[config.mk]
export PLATFORM = asap7
export DESIGN_NAME = gcd_operand_packer
export DESIGN_NICKNAME = d
export VERILOG_FILES = /design/src/rtl/gcd_operand_packer.sv
export SDC_FILE = /design/constraint.sdc
export NUM_CORES = 1
export LEC_CHECK = 0
export BUFFER_PORTS_ARGS = -buffer_cell BUFx4_ASAP7_75t_R
export CORE_ASPECT_RATIO = 1.25
export CORE_UTILIZATION = 58
export CORNER = WC
export CTS_CLUSTER_SIZE = 10
export DETAILED_ROUTE_END_ITERATION = 16
export PLACE_DENSITY = 0.89
export SYNTH_ARGS = -nofsm -noshare
export SYNTH_HDL_FRONTEND = slang
export SYNTH_SLANG_ARGS = --single-unit
[constraint.sdc]
# times in ps, capacitances in fF
create_clock -name clk -period 670 [get_ports clk]
set_input_delay 134 -clock clk [delete_from_list [all_inputs] [get_ports clk]]
set_output_delay 134 -clock clk [all_outputs]
set_load 1 [all_outputs]
[src/rtl/gcd_operand_packer.sv]
// Operand packer sitting in front of the GCD unit.
// Collects consecutive 16-bit words as (A, B) and queues packed {A, B}
// requests in a small circular buffer so pairing continues while the GCD
// unit is busy. A pair is visible on ostream the cycle after its B word is
// accepted (no bypass path).
module gcd_operand_packer #(
  parameter int p_nbits       = 16,
  parameter int p_num_entries = 2
) (
  input  logic                 clk,
  input  logic                 reset,
  input  logic                 istream_val,
  output logic                 istream_rdy,
  input  logic [p_nbits-1:0]   istream_msg,
  output logic                 ostream_val,
  input  logic                 ostream_rdy,
  output logic [2*p_nbits-1:0] ostream_msg,
  output logic                 a_pending,
  output logic [15:0]          pair_count
);

  localparam int MW = 2 * p_nbits;
  localparam int PW = (p_num_entries > 1) ? $clog2(p_num_entries) : 1;
  localparam int CW = $clog2(p_num_entries + 1);
  localparam logic [PW-1:0] LAST  = PW'(p_num_entries - 1);
  localparam logic [CW-1:0] DEPTH = CW'(p_num_entries);

  typedef enum logic [1:0] {
    WAIT_A = 2'b00,
    WAIT_B = 2'b01
  } state_t;

  state_t          state;
  state_t          state_next;
  logic [p_nbits-1:0] a_reg;
  logic [MW-1:0]   mem [p_num_entries];
  logic [PW-1:0]   head;
  logic [PW-1:0]   tail;
  logic [CW-1:0]   count;
  logic            in_xfer;
  logic            enq;
  logic            deq;

  // Circular pointer advance; depth need not be a power of two.
  function automatic logic [PW-1:0] ptr_inc(input logic [PW-1:0] p);
    return (p == LAST) ? '0 : p + 1'b1;
  endfunction

  // Queue side of the datapath: head entry is presented, zero when empty.
  assign ostream_val = (count != '0);
  assign deq         = ostream_val && ostream_rdy;
  assign ostream_msg = ostream_val ? mem[head] : '0;

  // Next-state and input handshake; a full queue still accepts B when the
  // head is leaving in the same cycle, which keeps depth-1 at full rate.
  always_comb begin
    state_next  = WAIT_A;
    istream_rdy = 1'b0;
    a_pending   = 1'b0;
    in_xfer     = 1'b0;
    enq         = 1'b0;
    case (state)
      WAIT_A: begin
        istream_rdy = 1'b1;
      end
      WAIT_B: begin
        a_pending   = 1'b1;
        istream_rdy = (count < DEPTH) || deq;
      end
      default: begin
        istream_rdy = 1'b0;
      end
    endcase
    if (reset) istream_rdy = 1'b0;
    in_xfer = istream_val && istream_rdy;
    case (state)
      WAIT_A:  state_next = in_xfer ? WAIT_B : WAIT_A;
      WAIT_B: begin
        enq        = in_xfer;
        state_next = in_xfer ? WAIT_A : WAIT_B;
      end
      default: state_next = WAIT_A;
    endcase
  end

  // Control state, A holding register, pointers, occupancy and pair counter.
  always_ff @(posedge clk or posedge reset) begin
    if (reset) begin
      state      <= WAIT_A;
      a_reg      <= '0;
      head       <= '0;
      tail       <= '0;
      count      <= '0;
      pair_count <= '0;
    end else begin
      state <= state_next;
      if ((state == WAIT_A) && in_xfer) a_reg <= istream_msg;
      if (enq) tail <= ptr_inc(tail);
      if (deq) begin
        head       <= ptr_inc(head);
        pair_count <= pair_count + 16'd1;
      end
      case ({enq, deq})
        2'b10:   count <= count + 1'b1;
        2'b01:   count <= count - 1'b1;
        default: count <= count;
      endcase
    end
  end

  // Pair storage; entries are only meaningful between tail write and head read.
  always_ff @(posedge clk) begin
    if (enq) mem[tail] <= {a_reg, istream_msg};
  end

endmodule

[asap7_excerpts/config.mk]
# From asap7/config.mk (excerpt)
# A value set with ?= is a default, which the design's own settings replace.
export DONT_USE_CELLS          = *x1p*_ASAP7* *xp*_ASAP7*
export DONT_USE_CELLS          += SDF* ICG*
export MIN_ROUTING_LAYER       ?= M2
export MIN_CLK_ROUTING_LAYER   ?= M4
export MAX_ROUTING_LAYER       ?= M7
[asap7_excerpts/tech.lef]
# From asap7/lef/asap7_tech_1x_201209.lef (excerpt)
LAYER M2
  TYPE ROUTING ;
  DIRECTION HORIZONTAL ;
  WIDTH 0.018 ;
  PITCH 0.045 0.036 ;
END M2
LAYER M3
  TYPE ROUTING ;
  DIRECTION VERTICAL ;
  PITCH 0.036 ;
  WIDTH 0.018 ;
END M3
LAYER M4
  TYPE ROUTING ;
  DIRECTION HORIZONTAL ;
  PITCH 0.048 ;
  WIDTH 0.024 ;
END M4
LAYER M5
  TYPE ROUTING ;
  DIRECTION VERTICAL ;
  PITCH 0.048 ;
  WIDTH 0.024 ;
END M5
LAYER M6
  TYPE ROUTING ;
  DIRECTION HORIZONTAL ;
  PITCH 0.064 ;
  WIDTH 0.032 ;
END M6
LAYER M7
  TYPE ROUTING ;
  DIRECTION VERTICAL ;
  PITCH 0.064 ;
  WIDTH 0.032 ;
  TYPE ROUTING ;
  DIRECTION VERTICAL ;
END M7
# From asap7/lef/asap7sc7p5t_28_R_1x_220121a.lef (excerpt)
SITE asap7sc7p5t
  CLASS CORE ;
  SIZE 0.054 BY 0.270 ;
END asap7sc7p5t
[asap7_excerpts/setRC.tcl]
# From asap7/setRC.tcl (excerpt)
# Resistance in kohm and capacitance in fF, per um of wire. Final timing uses extracted values instead.
set_layer_rc -layer M2 -resistance 4.62311E-02 -capacitance 1.84542E-01
set_layer_rc -layer M3 -resistance 3.63251E-02 -capacitance 1.53955E-01
set_layer_rc -layer M4 -resistance 2.03083E-02 -capacitance 1.89434E-01
set_layer_rc -layer M5 -resistance 1.93005E-02 -capacitance 1.71593E-01
set_layer_rc -layer M6 -resistance 1.18619E-02 -capacitance 1.76146E-01
set_layer_rc -layer M7 -resistance 1.25311E-02 -capacitance 1.47030E-01
set_wire_rc -signal -resistance 3.23151E-02 -capacitance 1.73323E-01
set_wire_rc -clock -resistance 5.13971E-02 -capacitance 1.44549E-01
[asap7_excerpts/cells.lib]
/* An excerpt, not the whole library; the values are those that the flow read. It holds, for a
   selection of cell families, the type with the most instances after synthesis of run 1. Some cells
   of the worst setup path after layout of run 1 are included. Some of that path's arcs have their
   delay table, with only the index points near the path's slews and loads. Of an arc's conditions,
   only those that set its delay on the path are kept. The other tables are samples, cut to their
   first index points. Units and nominal conditions, the same in each file, are given once. Other
   cells, attributes and tables are omitted. */
/* asap7/lib/NLDM/asap7sc7p5t_INVBUF_RVT_SS_nldm_220122.lib.gz */
library (asap7sc7p5t_INVBUF_RVT_SS_nldm_211120) {
  delay_model : table_lookup;
  capacitive_load_unit (1,ff);
  leakage_power_unit : "1pW";
  time_unit : "1ps";
  voltage_unit : "1V";
  input_threshold_pct_fall : 50;
  input_threshold_pct_rise : 50;
  nom_temperature : 100;
  nom_voltage : 0.63;
  output_threshold_pct_fall : 50;
  output_threshold_pct_rise : 50;
  slew_lower_threshold_pct_fall : 10;
  slew_lower_threshold_pct_rise : 10;
  slew_upper_threshold_pct_fall : 90;
  slew_upper_threshold_pct_rise : 90;
  operating_conditions (PVT_0P63V_100C) {
    process : 1;
    temperature : 100;
    voltage : 0.63;
  }
  lu_table_template (delay_template_7x7_x1) {
    variable_1 : input_net_transition;
    variable_2 : total_output_net_capacitance;
  }
  cell (BUFx2_ASAP7_75t_R) {
    area : 0.0729;
    leakage_power () {
      value : 1885.9;
    }
    pin (Y) {
      direction : output;
      function : "A";
    }
    pin (A) {
      direction : input;
      capacitance : 0.5065;
    }
  }
  cell (BUFx3_ASAP7_75t_R) {
    area : 0.08748;
    pin (Y) {
      direction : output;
      function : "A";
      timing () {
        related_pin : "A";
        timing_sense : positive_unate;
        timing_type : combinational;
        cell_rise (delay_template_7x7_x1) {
          index_1 ("80, 160");
          index_2 ("5.76, 11.52, 23.04");
          values ( \
            "54.324, 67.0602, 91.8163", \
            "68.4197, 81.1013, 105.991" \
          );
        }
      }
    }
    pin (A) {
      direction : input;
      capacitance : 0.587707;
    }
  }
  cell (BUFx4_ASAP7_75t_R) {
    area : 0.10206;
    pin (Y) {
      direction : output;
      function : "A";
      timing () {
        related_pin : "A";
        timing_sense : positive_unate;
        timing_type : combinational;
        cell_rise (delay_template_7x7_x1) {
          index_1 ("10, 20, 40");
          index_2 ("2.88, 5.76");
          values ( \
            "35.2431, 41.2353", \
            "38.878, 44.8562", \
            "46.5593, 52.5005" \
          );
        }
      }
    }
    pin (A) {
      direction : input;
      capacitance : 0.511385;
    }
  }
  cell (INVx1_ASAP7_75t_R) {
    area : 0.04374;
    leakage_power () {
      value : 707.158;
    }
    pin (Y) {
      direction : output;
      function : "!A";
      timing () {
        related_pin : "A";
        timing_sense : negative_unate;
        timing_type : combinational;
        cell_rise (delay_template_7x7_x1) {
          index_1 ("10, 20");
          index_2 ("2.88, 5.76, 11.52");
          values ( \
            "25.6911, 44.1006, 80.8881", \
            "29.3156, 47.7034, 84.4857" \
          );
        }
      }
    }
    pin (A) {
      direction : input;
      capacitance : 0.578766;
    }
  }
}
/* asap7/lib/NLDM/asap7sc7p5t_OA_RVT_SS_nldm_211120.lib.gz */
library (asap7sc7p5t_OA_RVT_SS_nldm_211120) {
  lu_table_template (delay_template_7x7_x1) {
    variable_1 : input_net_transition;
    variable_2 : total_output_net_capacitance;
  }
  cell (OA211x2_ASAP7_75t_R) {
    area : 0.11664;
    pin (Y) {
      direction : output;
      function : "(A1 * B * C) + (A2 * B * C)";
      timing () {
        related_pin : "B";
        timing_sense : positive_unate;
        timing_type : combinational;
        when : "(A1 * !A2 * C)";
        cell_rise (delay_template_7x7_x1) {
          index_1 ("40, 80");
          index_2 ("1.44, 2.88");
          values ( \
            "48.0849, 54.5806", \
            "56.939, 63.5229" \
          );
        }
      }
    }
    pin (A1) {
      direction : input;
      capacitance : 0.452518;
    }
    pin (A2) {
      direction : input;
      capacitance : 0.481403;
    }
    pin (B) {
      direction : input;
      capacitance : 0.364942;
    }
    pin (C) {
      direction : input;
      capacitance : 0.375156;
    }
  }
  cell (OA21x2_ASAP7_75t_R) {
    area : 0.10206;
    leakage_power () {
      value : 2495.68;
    }
    pin (Y) {
      direction : output;
      function : "(A1 * B) + (A2 * B)";
    }
    pin (A1) {
      direction : input;
      capacitance : 0.513005;
    }
    pin (A2) {
      direction : input;
      capacitance : 0.542924;
    }
    pin (B) {
      direction : input;
      capacitance : 0.531608;
    }
  }
}
/* asap7/lib/NLDM/asap7sc7p5t_SEQ_RVT_SS_nldm_220123.lib */
library (asap7sc7p5t_SEQ_RVT_SS_nldm_220123) {
  lu_table_template (delay_template_7x7) {
    variable_1 : input_net_transition;
    variable_2 : total_output_net_capacitance;
  }
  power_lut_template (passive_power_template_7x1) {
    variable_1 : input_transition_time;
  }
  cell (DFFASRHQNx1_ASAP7_75t_R) {
    area : 0.37908;
    pin (QN) {
      direction : output;
      function : "IQN";
      timing () {
        related_pin : "CLK";
        timing_sense : non_unate;
        timing_type : rising_edge;
        cell_fall (delay_template_7x7) {
          index_1 ("40, 80");
          index_2 ("2.88, 5.76, 11.52");
          values ( \
            "116.347, 136.878, 169.595", \
            "127.4, 147.952, 180.674" \
          );
        }
      }
    }
    pin (CLK) {
      direction : input;
      capacitance : 0.433982;
    }
    pin (D) {
      direction : input;
      capacitance : 0.527811;
    }
    pin (RESETN) {
      direction : input;
      capacitance : 0.704025;
    }
    pin (SETN) {
      direction : input;
      capacitance : 1.02641;
    }
    ff (IQN,IQNN) {
      clear : "!SETN";
      clocked_on : "CLK";
      next_state : "!D";
      preset : "!RESETN";
    }
  }
  cell (DFFHQNx1_ASAP7_75t_R) {
    area : 0.2916;
    leakage_power () {
      value : 3148.24;
    }
    pin (QN) {
      direction : output;
      function : "IQN";
    }
    pin (CLK) {
      direction : input;
      capacitance : 0.446638;
      internal_power () {
        when : "(!D * !QN)";
        fall_power (passive_power_template_7x1) {
          index_1 ("5, 10");
          values ( \
            "0.451302, 0.449199" \
          );
        }
      }
    }
    pin (D) {
      direction : input;
      capacitance : 0.524726;
    }
    ff (IQN,IQNN) {
      clocked_on : "CLK";
      next_state : "!D";
    }
  }
}
/* asap7/lib/NLDM/asap7sc7p5t_SIMPLE_RVT_SS_nldm_211120.lib.gz */
library (asap7sc7p5t_SIMPLE_RVT_SS_nldm_211120) {
  lu_table_template (delay_template_7x7_x1) {
    variable_1 : input_net_transition;
    variable_2 : total_output_net_capacitance;
  }
  cell (AND2x2_ASAP7_75t_R) {
    area : 0.08748;
    pin (Y) {
      direction : output;
      function : "(A * B)";
      timing () {
        related_pin : "A";
        timing_sense : positive_unate;
        timing_type : combinational;
        cell_fall (delay_template_7x7_x1) {
          index_1 ("40, 80");
          index_2 ("1.44, 2.88");
          values ( \
            "42.3114, 47.0452", \
            "54.4402, 59.4088" \
          );
        }
      }
    }
    pin (A) {
      direction : input;
      capacitance : 0.447496;
    }
    pin (B) {
      direction : input;
      capacitance : 0.490388;
    }
  }
  cell (NAND2x1_ASAP7_75t_R) {
    area : 0.08748;
    leakage_power () {
      value : 1019.9;
    }
    pin (Y) {
      direction : output;
      function : "(!A) + (!B)";
    }
    pin (A) {
      direction : input;
      capacitance : 0.924899;
    }
    pin (B) {
      direction : input;
      capacitance : 0.924444;
    }
  }
}
# ---- After elaboration in Yosys (flattened, before gate mapping)
# Memories as Yosys holds them, arrays and structs flattened.
# Cells that the tools add are included.
dict set report word_totals {
  memories 1
  inputBits 20
  ramBits 64
  ff_bits 38
}
dict set report op_classes {
  n_lt_le_gt_ge 1
  n_eq_ne 3
  muxes 13
  n_addsub 5
  reduce_logical 7
}
# name depth word_bits rd rd_clocked_by_memory_dff write_ports line_no
set mem_list {}
lappend mem_list {mem 2 32 1 0 1 36} ;# logic [MW-1:0] mem [p_num_entries];
# op count
set ops {}
lappend ops {{$mux 32} 1}
lappend ops {{$add 16x1->16 const B} 1}
lappend ops {{$mux 1} 9}
lappend ops {{$eq 2x1->1 const B} 2}
lappend ops {{$pmux 1 s2} 2}
lappend ops {{$pmux 2 s2} 1}
lappend ops {{$reduce_bool 2->1} 2}
lappend ops {{$logic_and 1x1->1} 3}
lappend ops {{$add 1x1->1 const B} 2}
lappend ops {{$add 2x1->2 const B} 1}
lappend ops {{$eq 2x2->1 const B} 1}
lappend ops {{$logic_not 2->1} 1}
lappend ops {{$lt 2x2->1 const B} 1}
lappend ops {{$sub 2x1->2 const B} 1}
lappend ops {{$logic_or 1x1->1} 1}

# ---- Depth between registers and ports, before layout
# Gate-level depths: netlist of run 1.
dict set report logic_depth {
  ltp_word 9
  ltp_mapped 7
  depth_no_buf 5
}

# ---- Worst setup path after synthesis of run 1
# OpenSTA, ideal clock, no wires.
dict set report synth_path {
  path_kind {input port to flip-flop}
  start {in reset}
  end {mem mem[0][0] in the netlist's numbering}
  path_buffers 1
  required_ps 641.1
  cell_stages 4
  arrival_ps 521.2
  setup_time_ps 28.9
  path_slack_ps 119.9
  path_cell_list {INVx1 AND5x1 BUFx2 AO21x1}
}
dict set report synth_between {
  elab_chain_len 5
}
# element line_no
set synth_lines {}
lappend synth_lines {{start, declared} 11} ;# input logic reset,
lappend synth_lines {{$mux 1} 74} ;# if (reset) istream_rdy = 1'b0;
lappend synth_lines {{$logic_and 1x1->1} 75} ;# in_xfer = istream_val && istream_rdy;
lappend synth_lines {{$mux 1} 76} ;# case (state)
lappend synth_lines {{$mux 1} 113} ;# if (enq) mem[tail] <= {a_reg, istream_msg};
lappend synth_lines {{$mux 1 (implied by the code)} 113}
lappend synth_lines {{end, declared} 36}
# Every way passes these cells.

# ---- Worst setup path in the final report of run 1
dict set report layout_path {
  start {reg count[1]}
  end {out ostream_msg[3]}
}
dict set report layout_between {
  elab_chain_len 2
}
# element line_no
set layout_lines {}
lappend layout_lines {{start, declared} 39} ;# logic [CW-1:0] count;
lappend layout_lines {{start signal, assigned} 104} ;# 2'b10: count <= count + 1'b1;
lappend layout_lines {{start signal, assigned} 105} ;# 2'b01: count <= count - 1'b1;
lappend layout_lines {{start signal, assigned} 106} ;# default: count <= count;
lappend layout_lines {{$reduce_bool 2->1} 50} ;# assign ostream_val = (count != '0);
lappend layout_lines {{$mux 32} 52} ;# assign ostream_msg = ostream_val ? mem[head] : '0;
lappend layout_lines {{end, declared} 17} ;# output logic [2*p_nbits-1:0] ostream_msg,
# Every way passes these cells.

# ---- Cells and area after synthesis of run 1, for the excerpt's cell types
# cell count area_um2
set synth_cells_by_type {}
lappend synth_cells_by_type {DFFHQNx1 64 18.662}
lappend synth_cells_by_type {NAND2x1 61 5.336}
lappend synth_cells_by_type {BUFx2 58 4.228}
lappend synth_cells_by_type {INVx1 54 2.362}
lappend synth_cells_by_type {OA21x2 44 4.491}
lappend synth_cells_by_type {AND2x2 42 3.674}
lappend synth_cells_by_type {DFFASRHQNx1 37 14.026}
lappend synth_cells_by_type {OA211x2 32 3.732}
lappend synth_cells_by_type {BUFx3 1 0.087}
lappend synth_cells_by_type {{types not in the excerpt (16)} 103 11.562}
lappend synth_cells_by_type {total 496 68.162}

# ---- Slew, load and delay along the final worst setup path of run 1
# With extracted wires. A load is pins plus wire; the timer also models wire resistance, so a delay can differ from the table's value at that load.
dict set report layout_launch {
  path_kind {flip-flop to output port}
  launch_clk_at_ps 94.3
}
# cell arc edges wire_delay_in_ps in_slew_ps output_load_fF arc_delay_ps
set layout_path_arcs {}
lappend layout_path_arcs {DFFASRHQNx1 {CLK to QN} {rise to fall} 0.0 41.6 3.24 119.3}
lappend layout_path_arcs {AND2x2 {A to Y} {fall to fall} 0.2 64.1 1.89 51.1}
lappend layout_path_arcs {INVx1 {A to Y} {fall to rise} 0.2 19.2 9.10 67.7}
lappend layout_path_arcs {BUFx3 {A to Y} {rise to rise} 2.1 139.9 12.12 77.1}
lappend layout_path_arcs {OA211x2 {B to Y} {rise to rise} 4.7 70.4 0.78 51.8}
lappend layout_path_arcs {BUFx4 {A to Y} {rise to rise} 0.1 23.1 1.34 36.9}
dict set report layout_path_end {
  arrival_ps 505.4
  required_ps 536.0
  path_slack_ps 30.6
}

==> impl_metrics.csv, run 1 <==
group,metric,value,unit
timing,period_needed,639,ps
power_and_ir_drop,cellPowerDensity,9650,nW/um2
power_and_ir_drop,p_comb_share,44.6,%
clock_network,cts_root_buf,"BUFx4",
logic_synthesis,synthTopCellsByArea,"DFFHQNx1 27%, DFFASRHQNx1 21%, NAND2x1 7.8%",
timing,finClkSkew,7.04,ps
logic_synthesis,yosysSeqAreaShare,48.0,%
logic_synthesis,synth_fa_ha_area_share,0,%
clock_network,clk_pin_slew,42,ps
timing,period_share,95.4,%
placed_design,portBuffers,70,
finish,diodes,0,
power_and_ir_drop,power.switching,0.223,mW
finish,fin_util,68.1,%
status,outcome,"finished clean",
detailed_routing,finalWirelength,1100,um
clock_network,clkSinkCount,101,
setup_path,cp.arrival,505,ps
min_path,hp-class,"reg2reg",
timing,slew_violations,0,
die,die_h,14.1,um
clock_network,clk_latency,96,ps
global_routing,track_usage,8.49,%
logic_synthesis,yosysWarnings,1,
clock_network,post_cts_resized,0,
logic_synthesis,synth.top_cell.area_share,27.4,%
power_and_ir_drop,p_int,0.531,mW
logic_synthesis,synth_comb_area_leader,"compound AO/OA/AOI/OAI gates",
setup_path,required,536,ps
timing,max_freq,1.56,GHz
detailed_routing,wl_per_cell,1.68,um
timing,fin_ws,30.6,ps
finish,synthToLayoutAreaGrowth,14.8,%
global_routing,gr-total-overflow,0,
global_routing,grt_most_used_layer,"M2",
logic_synthesis,synth_compound_area_share,19.3,%
power_and_ir_drop,pwr-share-clk,14.1,%
logic_synthesis,ys.flop_type,"DFFHQNx1",
placed_design,gp_congestion,0.545,
placed_design,place_ws,141,ps
logic_synthesis,synth_cells,496,
logic_synthesis,async_flop_share,36.6,%
die,start_util,59.4,%
power_and_ir_drop,seqPwrFrac,41.3,%
clock_network,hold_buffers,0,
detailed_routing,post-route-drc-count,0,
setup_path,worstSetupPathType,"reg2out",
clock_network,cts_tree,"built",
logic_synthesis,ys_ff_latch,101,
job,maxCapViolCount,0,
clock_network,clockBufferDepth,2,
timing,setup_viol,0,
logic_synthesis,syn_area,68.2,um2
global_routing,m2_usage,18.2,%
clock_network,cts_made_buffers,9,
detailed_routing,viasPerCell,6.28,
die,die_area,165,um2
logic_synthesis,synth_xor_area_share,4.04,%
detailed_routing,via_count,4101,
timing,slew_headroom,18.0,%
die,rows,44,
timing,hold_slack,78.5,ps
setup_path,cp-start-kind,"register",
finish,fin_nets,580,
placed_design,dp_hpwl,781,um
finish,drive_above_1_share,43.0,%
clock_network,postCtsSetupBuffers,0,
timing,final.setup.tns,0,ps
detailed_routing,dr.pass1.iters,4,
global_routing,first_global_vias,4073,
clock_network,htreeDepth,3,
logic_synthesis,yosysUniqueCellTypes,25,
power_and_ir_drop,irDropWorstVdd,3.32,mV
logic_synthesis,synth_top_area_cell,"DFFHQNx1",
setup_path,crit_path_max_fanout,23,
die,core,115,um2
timing,tightest_slew,262,ps
finish,largest_register_ffs,64,
timing,rsz0062_at_grt,"false",
global_routing,gr-usage-m4,2.35,%
global_routing,use_m3,17.7,%
global_routing,grt_start_max_net_pins,66,
detailed_routing,drtIter0Drc,104,
timing,finalHoldViolCount,0,
global_routing,grt_pass1_wl,1840,um
power_and_ir_drop,leakage,819,nW
die,boundaryPins,71,
detailed_routing,final_antenna_net_count,0,
setup_path,worstSetupEndpointType,"output port",
power_and_ir_drop,power,0.755,mW
logic_synthesis,syn_avg_cell_area,0.137,um2
power_and_ir_drop,switching_share,29.6,%
die,die_w,11.7,um
logic_synthesis,synthSimpleGateAreaFrac,18.7,%
Yosys cell counts (all sizes together) (3+ instances only):
cell type  count
DFFHQN        64
NAND2         61
BUF           60
INV           54
OA21          44
AND2          42
DFFASRHQN     37
AOI21         32
OA211         32
XNOR2         17
OR2           15
AO21           8
OR3            8
NOR2           6
OAI21          4
OR5            4
OR4            3
area by class of cell:
| type | count | area (um2) |
|---|---|---|
| Fill cell | 580 | 36.6 |
| Sequential cell | 101 | 32.7 |
| Multi-Input combinational cell | 280 | 28.6 |
| Timing Repair Buffer | 77 | 7.74 |
| Tap cell | 88 | 2.57 |
| Clock buffer | 14 | 2.51 |
| Inverter | 54 | 2.38 |
| Tie cell | 37 | 1.62 |
| Clock inverter | 2 | 0.146 |
metrics by stage:
stage	std cells	area (um2)
after floorplan	532	69.7
after global placement	637	75.6
after detailed placement	637	75.6
after CTS	653	78.3
after global routing	653	78.3
final	653	78.3
worst paths after layout:
check	start	endpoint	slack (ps)	cells past startpoint
max	count[1]$_DFFE_PP0P_	ostream_msg[3]	31	5
min in group asynchronous	reset	a_reg[0]$_DFFE_PP0P_	141	3
max in group asynchronous	reset	a_reg[13]$_DFFE_PP0P_	463	3
max reg2reg	count[1]$_DFFE_PP0P_	count[0]$_DFFE_PP0P_	172	6
min	mem[0][28]$_DFFE_PP_	mem[0][28]$_DFFE_PP_	79	1
min reg2reg	mem[0][28]$_DFFE_PP_	mem[0][28]$_DFFE_PP_	79	1
worst max-delay path, cell delays in order (launching register included):
cell         delay, ps
DFFASRHQNx1        119
AND2x2              51
INVx1               68
BUFx3               77
OA211x2             52
BUFx4               37
cells in the final DEF (no fill, tap or decap), drive strengths merged:
master / netlist / routed
AND5: 1 / 1
AND3: 2 / 2
TIEHI: 1 / 37
AOI21: 32 / 32
NOR2: 6 / 6
OR2: 15 / 15
OR3: 8 / 8
OR4: 3 / 3
OA211: 32 / 32
AND4: 1 / 1
BUF: 60 / 91
DFFASRHQN: 37 / 37
OR5: 4 / 4
AND2: 42 / 42
XNOR2: 17 / 17
DFFHQN: 64 / 64
NAND2: 61 / 61
OA21: 44 / 44
AO21: 8 / 8
OAI21: 4 / 4
INV: 54 / 56
power groups by stage:
| stage | sequential, mW | clock, mW | combinational (mW) |
|---|---|---|---|
| after floorplan | 0.312 | 0 | 0.275 |
| after global placement | 0.317 | 0 | 0.334 |
| after detailed placement | 0.318 | 0 | 0.338 |
| after CTS | 0.312 | 0.107 | 0.340 |
| after global routing | 0.317 | 0.111 | 0.354 |
| final | 0.312 | 0.107 | 0.336 |
layer usage:
layer | routed length [um] | vias to the layer above
M4 | 101 | 45
M5 | 45 | 0
M6 | 0 | 0
M3 | 563 | 190
M7 | 0 | -
M2 | 388 | 2218
M1 | - | 1648
kinds of logic after synthesis:
group	Yosys count
XOR/XNOR	17
buffers and inverters	114
other	1
AO/OA/AOI/OAI	120
AND/OR/NAND/NOR	143
flip-flops	101
Note: power is estimated with default switching activity, not from simulation.
==> run 2, diff against run 1 <==
- CORE_UTILIZATION: 58 -> 40
- PLACE_DENSITY: 0.89 -> default
==> impl_metrics.csv, run 2 (synthesized netlist as in run 1, its figures left out) <==
group,metric,value,unit
status,outcome,"finished clean",
finish,fin_util,47.0,%
clock_network,clk_latency,94,ps
global_routing,grt_start_max_net_pins,45,
setup_path,r2r_setup_slack,216,ps
global_routing,track_usage,6.80,%
detailed_routing,dr.pass1.iters,3,
placed_design,dp_hpwl,814,um
detailed_routing,final_antenna_net_count,0,
timing,final.setup.tns,0,ps
timing,hold_slack,71.5,ps
placed_design,gp_congestion,0.527,
clock_network,htreeDepth,3,
die,die_w,13.7,um
finish,fillers,861,
setup_path,startpoint,"count[1]$_DFFE_PP0P_",
detailed_routing,drtIter0Drc,85,
clock_network,cts_made_buffers,9,
timing,finalHoldViolCount,0,
finish,layout_commonest_cell,"BUFx4",
global_routing,grt_pass1_wl,1980,um
placed_design,portBuffers,70,
timing,slew_headroom,20.5,%
power_and_ir_drop,cellPowerDensity,9390,nW/um2
finish,largest_register_ffs,64,
timing,max_freq,1.66,GHz
power_and_ir_drop,leakage,802,nW
timing,finClkSkew,7.27,ps
power_and_ir_drop,irDropWorstVdd,2.18,mV
finish,mostFrequentLayoutCells,"79 x BUFx4, 64 x DFFHQNx1, 61 x NAND2x1",
timing,setup_viol,0,
setup_path,crit_path_max_fanout,37,
job,maxCapViolCount,0,
setup_path,required,536,ps
timing,rsz0062_at_grt,"false",
clock_network,hold_buffers,0,
finish,drive_above_1_share,43.2,%
finish,fin_nets,580,
detailed_routing,viasPerCell,6.20,
setup_path,r2r-end,"mem[1][12]$_DFFE_PP_",
die,die_h,16.6,um
die,core,166,um2
setup_path,worstSetupPathType,"reg2out",
setup_path,cp.arrival,467,ps
finish,synthToLayoutAreaGrowth,14.5,%
detailed_routing,post-route-drc-count,0,
placed_design,place_ws,162,ps
detailed_routing,finalWirelength,1220,um
die,die_area,227,um2
clock_network,postCtsSetupBuffers,0,
global_routing,first_global_vias,4105,
setup_path,cp-start-kind,"register",
clock_network,cts_root_buf,"BUFx4",
detailed_routing,via_count,4160,
timing,period_share,89.8,%
min_path,hp-class,"in2async",
setup_path,r2r_start,"count[1]$_DFFE_PP0P_",
clock_network,clockBufferDepth,2,
setup_path,worstSetupEndpointType,"output port",
clock_network,clkSinkCount,101,
timing,fin_ws,68.5,ps
timing,tightest_slew,255,ps
detailed_routing,wl_per_cell,1.82,um
finish,multi_input_area,28.6,um2
clock_network,cts_tree,"built",
die,rows,53,
clock_network,post_cts_resized,0,
finish,seq_area,32.7,um2
timing,slew_violations,0,
finish,diodes,0,
die,boundaryPins,71,
clock_network,clk_pin_slew,43,ps
setup_path,r2r_cells,5,
die,start_util,41.0,%
global_routing,gr-total-overflow,0,
timing,period_needed,601,ps
-- run 2: cell count changes in the layout (fill, tap and decap cells not counted) --
cell    before  now
BUFx24       3    0
BUFx10       1    3
BUFx3        3    2
BUFx4f       0    1
BUFx6f       0    1
INVx1       53   52
INVx2        1    2
-- run 2: power by group --
| part | internal, mW | switching, mW | leakage (nW) |
|---|---|---|---|
| registers | 0.260 | 0.0521 | 304 |
| clock network | 0.0379 | 0.0444 | 32.5 |
| logic | 0.210 | 0.127 | 465 |
| total | 0.508 | 0.224 | 802 |
-- run 2: stage by stage --
step	power (mW)	cell area, um2	cells
after detailed placement	0.661	76.2	655
after floorplan	0.587	69.7	532
final	0.733	78.1	671
after global routing	0.763	78.1	671
after CTS	0.740	78.1	671
after global placement	0.658	76.2	655
-- run 2: layout make-up --
class / count / share of cell area [%]
Clock buffer: 14 / 2.20
Clock inverter: 2 / 0.187
Timing Repair Buffer: 77 / 9.99
Tap cell: 106 / 3.96
Sequential cell: 101 / 41.9
Inverter: 54 / 3.06
Multi-Input combinational cell: 280 / 36.6
Tie cell: 37 / 2.07
-- run 2: how the worst max path moves through the flow --
stage               slack [ps]                   end  depth (start not counted)
floorplan                  120   mem[0][0]$_DFFE_PP_                          4
global placement           167  mem[0][25]$_DFFE_PP_                          5
detailed placement         162  mem[0][26]$_DFFE_PP_                          5
CTS                         60       ostream_msg[22]                          4
global route                42       ostream_msg[22]                          4
finish                      69       ostream_msg[20]                          4
-- run 2: per-layer routing --
layer / up-vias / wire, um / global-route usage (%)
M4: 46 / 90 / 2.23
M1: 1650 / - / -
M7: - / 0 / 0
M6: 0 / 0 / 0
M3: 158 / 603 / 13.8
M5: 2 / 42 / 2.52
M2: 2304 / 481 / 14.8
-- run 2: critical path, stage by stage, from the launching register on --
cell	delay, ps
DFFASRHQNx1	121
AND2x2	53
INVx2	85
OA211x2	71
BUFx4	38
